==> config.mk <==
export PLATFORM = ihp-sg13g2
export DESIGN_NAME = instr_loader
export DESIGN_NICKNAME = d
export VERILOG_FILES = /design/src/rtl/instr_loader.sv
export SDC_FILE = /design/constraint.sdc
export NUM_CORES = 1
export LEC_CHECK = 0
export ABC_AREA = 0
export BUFFER_PORTS_ARGS = -buffer_cell sg13g2_buf_2
export CORE_MARGIN = 25
export CORE_UTILIZATION = 30
export DETAILED_ROUTE_END_ITERATION = 16
export PLACE_DENSITY = 0.48
export SYNTH_ARGS = -nofsm -noshare
export SYNTH_HDL_FRONTEND = slang
export SYNTH_SLANG_ARGS = --single-unit
==> constraint.sdc <==
create_clock -name clk -period 1.1 [get_ports clk]
set_input_delay 0.055 -clock clk [delete_from_list [all_inputs] [get_ports clk]]
set_output_delay 0.055 -clock clk [all_outputs]
set_load 0.01 [all_outputs]
==> src/rtl/instr_loader.sv <==
// -----------------------------------------------------------------------------
// instr_loader
//
// Encodes a stream of instruction-field beats into RV32I words and writes them
// sequentially into instruction memory, starting at word 0 for every session.
// Supported classes: LOAD, STORE, R-type, BRANCH, I-type ALU (incl. shifts), JAL.
//
// Ports
//   clk, rst_n        : clock (rising edge), synchronous active-low reset
//   start             : opens a new session from IDLE/DONE/ERR (ignored in LOAD)
//   in_valid/in_ready : beat handshake; ready is high only while loading
//   in_type .. in_last: instruction fields of the beat
//   imem_we/addr/wdata: registered imem write port, one cycle after acceptance
//   busy, done        : session in progress / session finished cleanly
//   err_code          : 00 none, 01 illegal type, 10 imm out of range, 11 overflow
//   count             : words written during the current session
// -----------------------------------------------------------------------------
module instr_loader #(
  parameter int ADDR_W = 6
) (
  input  logic              clk,
  input  logic              rst_n,
  input  logic              start,
  input  logic              in_valid,
  output logic              in_ready,
  input  logic [2:0]        in_type,
  input  logic [4:0]        in_rd,
  input  logic [4:0]        in_rs1,
  input  logic [4:0]        in_rs2,
  input  logic [2:0]        in_funct3,
  input  logic              in_funct7b5,
  input  logic [20:0]       in_imm,
  input  logic              in_last,
  output logic              imem_we,
  output logic [ADDR_W-1:0] imem_addr,
  output logic [31:0]       imem_wdata,
  output logic              busy,
  output logic              done,
  output logic [1:0]        err_code,
  output logic [ADDR_W:0]   count
);

  typedef enum logic [1:0] {
    S_IDLE,
    S_LOAD,
    S_DONE,
    S_ERR
  } state_t;

  localparam logic [6:0] OP_LOAD   = 7'b0000011;
  localparam logic [6:0] OP_STORE  = 7'b0100011;
  localparam logic [6:0] OP_RTYPE  = 7'b0110011;
  localparam logic [6:0] OP_BRANCH = 7'b1100011;
  localparam logic [6:0] OP_IALU   = 7'b0010011;
  localparam logic [6:0] OP_JAL    = 7'b1101111;

  localparam logic [1:0] ERR_NONE  = 2'b00;
  localparam logic [1:0] ERR_TYPE  = 2'b01;
  localparam logic [1:0] ERR_RANGE = 2'b10;
  localparam logic [1:0] ERR_OVF   = 2'b11;

  state_t              state_q, state_d;
  logic [ADDR_W:0]     count_q, count_d;
  logic [1:0]          err_q, err_d;
  logic                we_q, we_d;
  logic [ADDR_W-1:0]   addr_q, addr_d;
  logic [31:0]         wdata_q, wdata_d;

  // ---------------------------------------------------------------------------
  // Immediate range checks, done on bit patterns rather than signed compares:
  // a value fits an N-bit signed field when all bits above N-2 agree in sign.
  // ---------------------------------------------------------------------------
  logic is_shift;
  logic imm12_ok;
  logic shamt_ok;
  logic branch_ok;
  logic jal_ok;

  assign is_shift  = (in_funct3 == 3'b001) || (in_funct3 == 3'b101);
  assign imm12_ok  = (in_imm[20:11] == '0) || (in_imm[20:11] == '1);
  assign shamt_ok  = (in_imm[20:5] == '0);
  assign branch_ok = ((in_imm[20:12] == '0) || (in_imm[20:12] == '1)) && !in_imm[0];
  assign jal_ok    = !in_imm[0];

  // ---------------------------------------------------------------------------
  // Field encoder
  // ---------------------------------------------------------------------------
  logic [31:0] enc_word;
  logic        type_ok;
  logic        range_ok;

  always_comb begin
    enc_word = 32'h0;
    type_ok  = 1'b1;
    range_ok = 1'b1;
    case (in_type)
      3'd0: begin
        enc_word = {in_imm[11:0], in_rs1, in_funct3, in_rd, OP_LOAD};
        range_ok = imm12_ok;
      end
      3'd1: begin
        enc_word = {in_imm[11:5], in_rs2, in_rs1, in_funct3, in_imm[4:0], OP_STORE};
        range_ok = imm12_ok;
      end
      3'd2: begin
        enc_word = {1'b0, in_funct7b5, 5'b00000, in_rs2, in_rs1, in_funct3, in_rd, OP_RTYPE};
      end
      3'd3: begin
        enc_word = {in_imm[12], in_imm[10:5], in_rs2, in_rs1, in_funct3,
                    in_imm[4:1], in_imm[11], OP_BRANCH};
        range_ok = branch_ok;
      end
      3'd4: begin
        if (is_shift) begin
          // Shifts carry funct7 in the upper immediate bits; only shamt is taken.
          enc_word = {1'b0, in_funct7b5, 5'b00000, in_imm[4:0], in_rs1, in_funct3, in_rd, OP_IALU};
          range_ok = shamt_ok;
        end else begin
          enc_word = {in_imm[11:0], in_rs1, in_funct3, in_rd, OP_IALU};
          range_ok = imm12_ok;
        end
      end
      3'd5: begin
        enc_word = {in_imm[20], in_imm[10:1], in_imm[11], in_imm[19:12], in_rd, OP_JAL};
        range_ok = jal_ok;
      end
      default: begin
        type_ok = 1'b0;
      end
    endcase
  end

  // ---------------------------------------------------------------------------
  // Session control
  // ---------------------------------------------------------------------------
  always_comb begin
    state_d = state_q;
    count_d = count_q;
    err_d   = err_q;
    we_d    = 1'b0;
    addr_d  = addr_q;
    wdata_d = wdata_q;
    case (state_q)
      S_LOAD: begin
        if (in_valid) begin
          if (!type_ok) begin
            err_d   = ERR_TYPE;
            state_d = S_ERR;
          end else if (!range_ok) begin
            err_d   = ERR_RANGE;
            state_d = S_ERR;
          end else begin
            we_d    = 1'b1;
            addr_d  = count_q[ADDR_W-1:0];
            wdata_d = enc_word;
            count_d = count_q + 1'b1;
            if (in_last) begin
              state_d = S_DONE;
            end else if (count_q[ADDR_W-1:0] == '1) begin
              // Last word of imem written but the session wants more.
              err_d   = ERR_OVF;
              state_d = S_ERR;
            end
          end
        end
      end
      default: begin
        if (start) begin
          state_d = S_LOAD;
          count_d = '0;
          addr_d  = '0;
          err_d   = ERR_NONE;
        end
      end
    endcase
  end

  always_ff @(posedge clk) begin
    if (!rst_n) begin
      state_q <= S_IDLE;
      count_q <= '0;
      err_q   <= ERR_NONE;
      we_q    <= 1'b0;
      addr_q  <= '0;
      wdata_q <= '0;
    end else begin
      state_q <= state_d;
      count_q <= count_d;
      err_q   <= err_d;
      we_q    <= we_d;
      addr_q  <= addr_d;
      wdata_q <= wdata_d;
    end
  end

  assign in_ready   = (state_q == S_LOAD);
  assign busy       = (state_q == S_LOAD);
  assign done       = (state_q == S_DONE);
  assign err_code   = err_q;
  assign count      = count_q;
  assign imem_we    = we_q;
  assign imem_addr  = addr_q;
  assign imem_wdata = wdata_q;

endmodule
==> flow_summary.json, run 1 <==
{
  "status": "complete, but fails checks",
  "violations": "setup timing",
  "internal_power_uw": 3057,
  "sw_frac_of_total": 0.2040,
  "tns_ns": -0.09062,
  "vias": 3452,
  "hold_start": "in_last",
  "synth.cell_area_mm2": 0.005469,
  "place_congestion": 0.5169,
  "hold_buffers": 0,
  "end_kind": "flip-flop",
  "viasPerCell": 5.568,
  "taps": 0,
  "fin_crit_sh": 1.029,
  "area_growth_pct": 52.46,
  "finalHoldViolCount": 0,
  "r2r-end": "count[5]",
  "n_antenna_cell": 0,
  "path_max_fanout": 7,
  "power.density_mw_per_mm2": 460.7,
  "die-area_mm2": 0.03423,
  "arrival_ns": 1.26,
  "required_ns": 1.22,
  "antenna_found_initial": 0,
  "leakage_uw": 0.6315,
  "max_slew_margin": 0.9111,
  "seq_power_share": 0.628,
  "rsz0062_at_grt": "yes",
  "ir_worst_vdd_v": 0.01239,
  "r2r_cells": 7,
  "grt_pass1_wl_mm": 24.70,
  "tritoncts": "done",
  "maxCapViolCount": 0,
  "syn_inst": 372,
  "synth_cell_type_count": 34,
  "layout_setup_ws_ns": -0.03184,
  "r2r_slack_ns": -0.03,
  "die_y_um": 185.0,
  "syn_avg_cell_area_um2": 14.70,
  "final_cell_mix": "buf_2, buf_1, dfrbpq_1, tiehi, o21ai_1",
  "clock_sinks": 48,
  "startpoint_type": "flip-flop",
  "min_path_type": "in -> reg",
  "fin_crit_ns": 1.132,
  "dr.first_iter.drc_count": 187,
  "tightest_slew_ns": 0.2229,
  "cts_buffers": 9,
  "remaining_drc_errors": 0,
  "cts-root-buf": "buf_4",
  "synth_seq_cells": 48,
  "power.switching_uw": 783.4,
  "critPathCapture": "count[5]",
  "pin_count": 99,
  "yosysWarningCount": 1,
  "p_total_uw": 3841,
  "setup_viol_count_final": 7,
  "grt_max_degree": 9,
  "routedWlPerCell_um": 26.66,
  "drt-total-wl_mm": 16.53,
  "startpoint": "state_q[1]",
  "track_usage": 0.06490,
  "drv_slew": 0,
  "combPwrFrac": 0.188,
  "num_rows": 35,
  "nFillCells": 1132,
  "core_mm2": 0.01778,
  "final_common_cell": "buf_2",
  "ys_seq_area_frac": 0.4300,
  "place_hpwl_mm": 13.26,
  "insertion_delay_ns": 0.24,
  "cts_max_level": 3,
  "drv_fanout": 0,
  "fin_skew_ns": 0.003872,
  "pwr-share-clk": 0.184,
  "die-width_um": 185.0,
  "drive_gt1_frac": 0.3355,
  "initial_core_util": 0.3076,
  "grt_pass1_vias": 3609,
  "fin_nets": 670,
  "cts.reportedPaths.clkPinSlew_ns": 0.05,
  "io_buffers": 98,
  "path_class": "reg -> reg",
  "r2r_start": "state_q[1]",
  "firstDrtPassIters": 4,
  "max_freq_ghz": 0.8835,
  "ant_nets": 0,
  "clockBufferDepth": 2,
  "overflow": 0
}
-- repair_timing --
| item | CTS | global route |
|---|---|---|
| pin swaps | 7 | 36 |
| gates cloned | 0 | 0 |
| setup buffers | 3 | 15 |
| gates resized for setup | 14 | 78 |
| setup endpoints to repair | 25 | 46 |
-- synth_stat cells --
master / n / share of area
or3_1: 1 / 0.0023
xor2_1: 1 / 0.0027
nand2_2: 1 / 0.0020
a221oi_1: 6 / 0.016
and3_1: 7 / 0.016
tiehi: 1 / 0.0013
a21oi_1: 46 / 0.076
nor2b_1: 7 / 0.012
o21ai_1: 39 / 0.065
nand2b_2: 1 / 0.0027
nor2b_2: 2 / 0.0046
buf_4: 2 / 0.0053
and4_1: 2 / 0.0053
and2_1: 17 / 0.028
buf_2: 6 / 0.010
nand2b_1: 12 / 0.020
nand2_1: 19 / 0.025
nand3b_1: 4 / 0.0093
nor2_2: 1 / 0.0020
buf_8: 6 / 0.026
nor4_2: 1 / 0.0040
nor2_1: 14 / 0.019
nor3_1: 42 / 0.070
nand3_1: 16 / 0.027
nand4_1: 15 / 0.030
a21o_1: 2 / 0.0046
a22oi_1: 13 / 0.026
mux2_1: 2 / 0.0066
or4_1: 1 / 0.0027
nor4_1: 6 / 0.012
buf_1: 21 / 0.028
dfrbpq_1: 48 / 0.43
inv_2: 1 / 0.0013
inv_1: 9 / 0.0090
-- worst min path at each step --
stage          cells past startpoint              to  slack (ns)
2_1_floorplan                      2  imem_wdata[25]        0.17
3_3_place_gp                       2  imem_wdata[12]        0.28
3_5_place_dp                       2  imem_wdata[12]        0.28
4_1_cts                            3        count[0]        0.03
5_1_grt                            3        count[0]        0.04
6_report                           3      state_q[0]        0.06
-- sequential cells by signal, indices dropped and copies added, names as in the netlist --
signal      count
imem_wdata     30
count           7
imem_addr       6
err_code        2
state_q         2
imem_we         1
-- worst max-delay path: stages (launching register included) --
cell and delay, ns:
dfrbpq_1 0.18, nand2b_2 0.13, inv_4 0.04, nand2_2 0.05
nor2_2 0.16, buf_8 0.13, and4_1 0.17, mux2_1 0.16
-- per-stage QoR --
step	cell area, µm²	util	hold slack (ns)	worst slack (ns)	instances
2_1_floorplan	5810	-	0.1709	-0.01707	419
3_3_place_gp	7374	0.4147	0.2815	-0.2608	594
3_5_place_dp	7374	0.4147	0.2827	-0.3131	594
4_1_cts	7657	0.4306	0.02637	-0.01079	606
5_1_grt	8337	0.4689	0.04125	-0.1072	620
6_report	8337	0.4689	0.05814	-0.03184	620
-- layer usage --
metal,wire length (µm),global-route usage
Metal2,9004,0.1640
Metal4,391,0
Metal3,7136,0.1024
Metal5,0,0
-- cell families (layout without fill, tap and decap cells) --
kind of cell,Yosys count,count (layout),share of synthesized area
and+or+nand+nor,169,169,0.2927
buffers and inverters,45,246,0.07930
AOI/OAI and AO/OA,106,106,0.1874
xor gates and xnor gates,1,1,0.002655
other,1,48,0.001327
DFF,48,48,0.4300
muxes,2,2,0.006636
-- power groups by stage --
stage | clock network (µW) | registers [µW] | logic (µW)
5_1_grt | 827 | 2410 | 794
3_3_place_gp | 0 | 2440 | 579
6_report | 706 | 2410 | 724
2_1_floorplan | 0 | 2450 | 294
3_5_place_dp | 0 | 2440 | 584
4_1_cts | 757 | 2410 | 617
-- layout make-up --
class                           instances  area, µm²  share of cell area
Multi-Input combinational cell        278       2990              0.3587
Clock buffer                            9      130.6             0.01567
Inverter                               10      59.88            0.007182
Tie cell                               48      348.4             0.04178
Timing Repair Buffer                  227       2457              0.2947
Sequential cell                        48       2351              0.2820
Note: power is estimated with default switching activity, not from simulation.
==> run 2: changes to the inputs <==
--- a/config.mk
+++ b/config.mk
@@ -10,7 +10,8 @@
 export CORE_MARGIN = 25
 export CORE_UTILIZATION = 30
 export DETAILED_ROUTE_END_ITERATION = 16
-export PLACE_DENSITY = 0.48
+export PLACE_DENSITY = 0.6
+export SETUP_SLACK_MARGIN = 0.1
 export SYNTH_ARGS = -nofsm -noshare
 export SYNTH_HDL_FRONTEND = slang
 export SYNTH_SLANG_ARGS = --single-unit
==> flow_summary.json, run 2 (synthesis gave the netlist of run 1 again) <==
{
  "status": "complete, no violations",
  "power.density_mw_per_mm2": 452.5,
  "end_kind": "flip-flop",
  "required_ns": 1.21,
  "fin_nets": 685,
  "track_usage": 0.06719,
  "final_cell_mix": "buf_2, buf_1, tiehi, dfrbpq_1, o21ai_1",
  "cts_max_level": 3,
  "fin_crit_ns": 1.085,
  "dr.first_iter.drc_count": 271,
  "routedWlPerCell_um": 26.88,
  "final_cells": 642,
  "fin_crit_sh": 0.9866,
  "slowest_stage": "xor2_1",
  "die-area_mm2": 0.03423,
  "drv_fanout": 0,
  "core_mm2": 0.01778,
  "initial_core_util": 0.3076,
  "die-width_um": 185.0,
  "dp.cells": 592,
  "tritoncts": "done",
  "sw_frac_of_total": 0.2096,
  "final_common_cell": "buf_2",
  "startpoint_type": "primary input",
  "hold-worst-slack_ns": 0.04680,
  "busiest_layer": "Metal2",
  "place_congestion": 0.5228,
  "grt_max_degree": 9,
  "vias": 3592,
  "utilization": 0.5088,
  "cts-root-buf": "buf_4",
  "pwr-share-clk": 0.198,
  "place_hpwl_mm": 13.49,
  "path_max_fanout": 8,
  "cts.reportedPaths.clkPinSlew_ns": 0.05,
  "overflow": 0,
  "power.switching_uw": 858.0,
  "fin_skew_ns": 0.009635,
  "n_antenna_cell": 0,
  "timing.critical_path.mode_cell": "buf_1",
  "insertion_delay_ns": 0.24,
  "io_buffers": 98,
  "largest_reg_flops": 30,
  "clockBufferDepth": 2,
  "path_class": "in -> reg",
  "max_slew_margin": 0.9044,
  "drv_slew": 0,
  "grt_pass1_vias": 3688,
  "seq_power_share": 0.589,
  "use_metal2": 0.1659,
  "die_y_um": 185.0,
  "ir_worst_vdd_v": 0.01541,
  "viasPerCell": 5.595,
  "tightest_slew_ns": 0.2397,
  "taps": 0,
  "hold_buffers": 0,
  "pin_count": 99,
  "cp_num_buf_inv": 12,
  "min_path_type": "in -> reg",
  "combPwrFrac": 0.213,
  "grt_util_metal3": 0.1083,
  "clock_sinks": 48,
  "drt-total-wl_mm": 17.26,
  "internal_power_uw": 3235,
  "max_freq_ghz": 0.9214,
  "cts_buffers": 9,
  "maxCapViolCount": 0,
  "num_rows": 35,
  "drive_gt1_frac": 0.3614,
  "leakage_uw": 0.6116,
  "grtUsagemetal4": 0.0009245,
  "area_growth_pct": 65.43,
  "grt_pass1_wl_mm": 25.84,
  "finalHoldViolCount": 0,
  "rsz0062_at_grt": "yes",
  "cp_top_family": "buffers and inverters",
  "setup_viol_count_final": 0,
  "remaining_drc_errors": 0,
  "critical_path.max_stage_delay_ns": 0.13,
  "ant_nets": 0,
  "arrival_ns": 1.20,
  "crit_chain": "buf_8 -> xor2_1 -> buf_1 -> buf_1 -> buf_1 -> buf_1 -> buf_1 -> buf_2 -> buf_2 -> buf_1 -> buf_1 -> buf_1 -> buf_1 -> nand4_1 -> a21oi_1",
  "firstDrtPassIters": 4,
  "antenna_found_initial": 0
}
==> run 2: changes by cell type in the layout (fill, tap and decap cells not counted), sizes merged <==
cell | previous run | this run
buf | 236 | 258
==> run 2: power by group through the flow <==
stage,Combinational [µW],Sequential [µW],Clock [µW]
floorplan,321,2450,0
global placement,584,2440,0
detailed placement,592,2440,0
CTS,689,2410,847
global route,941,2410,913
finish,872,2410,812
==> run 2: repair_timing <==
item / 4_1_cts / 5_1_grt
setup buffers: 22 / 12
gates resized for setup: 41 / 95
setup endpoints to repair: 43 / 50
pin swaps: 34 / 59
==> run 2: area by class of cell <==
cell class / instances / area (µm²)
multi-input combinational: 278 / 3099
timing repair buffer: 242 / 3001
inverter: 10 / 61.69
clock buffer: 16 / 181.4
sequential: 48 / 2355
tie: 48 / 348.4
fill: 1052 / 8735
==> run 2: per-layer routing <==
layer	vias to the layer above	wire, µm
Metal4	3	455
Metal3	87	7566
Metal1	1877	-
Metal2	1625	9217
Metal5	-	20
==> run 2: worst paths after layout <==
path | from | to | slack, ns | depth (start not counted)
max | in_type[1] | imem_wdata[4] | 0.01 | 15
min | rst_n | count[0] | 0.05 | 3
max reg2reg | state_q[1] | count[6] | 0.03 | 7
min reg2reg | imem_wdata[10] | imem_wdata[10] | 0.30 | 2
==> run 2: worst reg2reg max path: cells and delay by family, from the launching register on <==
kind,cells,stage delay (ns)
flip-flops,1,0.18
AO/OA/AOI/OAI,1,0.12
AND/OR/NAND/NOR,4,0.48
buffers and inverters,2,0.15
==> run 2: metrics by stage <==
step	worst slack (ns)	cell area (µm²)	TNS, ns	power [µW]
floorplan	0.009043	5937	0	2770
global placement	-0.2543	7403	-9.190	3028
detailed placement	-0.2445	7403	-9.546	3037
CTS	0.02898	8139	0	3944
global route	-0.07224	9047	-0.6694	4261
finish	0.01471	9047	0	4094
==> run 3: changes to the inputs <==
--- a/config.mk
+++ b/config.mk
@@ -8,10 +8,10 @@
 export ABC_AREA = 0
 export BUFFER_PORTS_ARGS = -buffer_cell sg13g2_buf_2
 export CORE_MARGIN = 25
-export CORE_UTILIZATION = 30
+export CORE_UTILIZATION = 48
 export DETAILED_ROUTE_END_ITERATION = 16
-export PLACE_DENSITY = 0.6
-export SETUP_SLACK_MARGIN = 0.1
+export PLACE_DENSITY = 0.86
+export SETUP_SLACK_MARGIN = 0.5
 export SYNTH_ARGS = -nofsm -noshare
 export SYNTH_HDL_FRONTEND = slang
 export SYNTH_SLANG_ARGS = --single-unit
==> flow_summary.json, run 3 (synthesis gave the netlist of run 1 again) <==
{
  "status": "complete, but fails checks",
  "violations": "setup timing",
  "wirelength_metal2_mm": 10.44,
  "final_cells": 655,
  "tightest_slew_ns": 0.2421,
  "path_max_fanout": 6,
  "fin_crit_ns": 1.257,
  "drv_slew": 0,
  "r2r-end": "count[1]",
  "combPwrFrac": 0.208,
  "design_area_mm2": 0.009284,
  "num_rows": 27,
  "power.density_mw_per_mm2": 442.3,
  "slowest_stage": "dfrbpq_1",
  "startpoint": "state_q[1]",
  "arrival_ns": 1.35,
  "r2r_slack_ns": -0.16,
  "internal_power_uw": 3198,
  "antenna_found_initial": 0,
  "largest_reg_flops": 30,
  "power.switching_uw": 907.9,
  "tns_ns": -2.433,
  "end_kind": "flip-flop",
  "area_growth_pct": 69.77,
  "dpl_cell_area_mm2": 0.007363,
  "final_common_cell": "buf_1",
  "max_freq_ghz": 0.7955,
  "firstDrtPassIters": 4,
  "metal4_length_mm": 2.663,
  "cp_top_family": "simple AND/OR/NAND/NOR gates",
  "place_congestion": 0.5518,
  "dp.cells": 583,
  "dpl_worst_slack_ns": -0.2207,
  "track_usage": 0.09836,
  "ant_nets": 0,
  "place_hpwl_mm": 12.38,
  "fin_skew_ns": 0.007715,
  "viasPerCell": 6.704,
  "die-area_mm2": 0.02457,
  "fin_nets": 698,
  "pwr-share-clk": 0.201,
  "cts.reportedPaths.clkPinSlew_ns": 0.05,
  "tritoncts": "done",
  "ir_worst_vdd_v": 0.005314,
  "overflow": 0,
  "vias": 4391,
  "dr.first_iter.drc_count": 558,
  "drive_gt1_frac": 0.3710,
  "finalHoldViolCount": 0,
  "cts-root-buf": "buf_4",
  "die-width_um": 156.7,
  "critical_path.max_stage_delay_ns": 0.19,
  "drv_fanout": 0,
  "r2r_cells": 8,
  "taps": 0,
  "final_cell_mix": "buf_1, buf_2, buf_8, tiehi",
  "clock_sinks": 48,
  "grt_max_degree": 9,
  "startpoint_type": "flip-flop",
  "min_path_type": "in -> reg",
  "grt_pass1_wl_mm": 26.60,
  "drt-total-wl_mm": 21.35,
  "initial_core_util": 0.5051,
  "whs_path_depth": 3,
  "n_antenna_cell": 0,
  "pin_count": 99,
  "core_mm2": 0.01083,
  "whs_endpoint": "state_q[1]",
  "cts_max_level": 3,
  "clockBufferDepth": 2,
  "max_slew_margin": 0.9034,
  "maxCapViolCount": 0,
  "path_class": "reg -> reg",
  "io_buffers": 98,
  "setup_viol_count_final": 42,
  "insertion_delay_ns": 0.25,
  "seq_power_share": 0.591,
  "metal3_length_mm": 8.241,
  "fin_crit_sh": 1.143,
  "cts_buffers": 9,
  "sw_frac_of_total": 0.2211,
  "hold_start": "in_last",
  "crit_chain": "nand2b_2 -> inv_4 -> nand2_2 -> nor2_2 -> buf_8 -> buf_8 -> nand3_1 -> a221oi_1",
  "remaining_drc_errors": 0,
  "layout_setup_ws_ns": -0.1570,
  "timing.critical_path.mode_cell": "buf_8",
  "grt_pass1_vias": 3806,
  "cp_num_buf_inv": 3,
  "routedWlPerCell_um": 32.60,
  "r2r_start": "state_q[1]",
  "rsz0062_at_grt": "yes",
  "p_total_uw": 4107,
  "required_ns": 1.19,
  "leakage_uw": 0.2074,
  "die_y_um": 156.7
}
run 3: routing by layer:
metal / global-route usage / vias to the layer above / part of all wire
Metal4: 0.01258 / 4 / 0.12
Metal5: 0 / - / 0.00023
Metal1: - / 1895 / -
Metal2: 0.2592 / 2073 / 0.49
Metal3: 0.1374 / 419 / 0.39
run 3: what timing repair did:
item,in CTS,in global routing
endpoints found under the setup margin,68,99
setup buffers,26,30
gates resized for setup,84,81
cloned,0,0
pin swaps,34,20
hold buffers,0,0
run 3: area by class of cell:
cell class	instances	area [µm²]
tie cells	48	348.4
multi-input cells	278	2959
flip-flops and latches	48	2410
repair buffers	255	3320
clock buffers	16	181.4
inverters	10	65.32
fillers	327	1542
run 3: how the worst max path moves through the flow:
stage                           to  slack [ns]  depth (start not counted)
floorplan                 count[5]       0.009                          7
global placement          count[5]       -0.14                          8
detailed placement  imem_wdata[10]       -0.22                          9
CTS                       count[5]        0.04                          7
global route           err_code[0]       -0.25                          7
finish                    count[1]       -0.16                          8
run 3: through the flow:
| stage | utilization | hold slack, ns |
|---|---|---|
| detailed placement | 0.6801 | 0.2850 |
| global route | 0.8576 | 0.03505 |
| finish | 0.8576 | 0.06150 |
| floorplan | - | 0.1712 |
| CTS | 0.7759 | 0.04193 |
| global placement | 0.6801 | 0.2791 |
run 3: worst register-to-register path: stages (launching register included):
cell      delay (ns)
dfrbpq_1        0.19
nand2b_2        0.15
inv_4           0.05
nand2_2         0.07
nor2_2          0.15
buf_8           0.14
buf_8           0.08
nand3_1         0.09
a221oi_1        0.19
run 3: power groups by stage:
| stage | combinational (µW) | sequential, µW | clock, µW |
|---|---|---|---|
| 2_1_floorplan | 330 | 2450 | 0 |
| 3_3_place_gp | 560 | 2440 | 0 |
| 3_5_place_dp | 579 | 2450 | 0 |
| 4_1_cts | 691 | 2410 | 806 |
| 5_1_grt | 902 | 2420 | 908 |
| 6_report | 855 | 2430 | 827 |
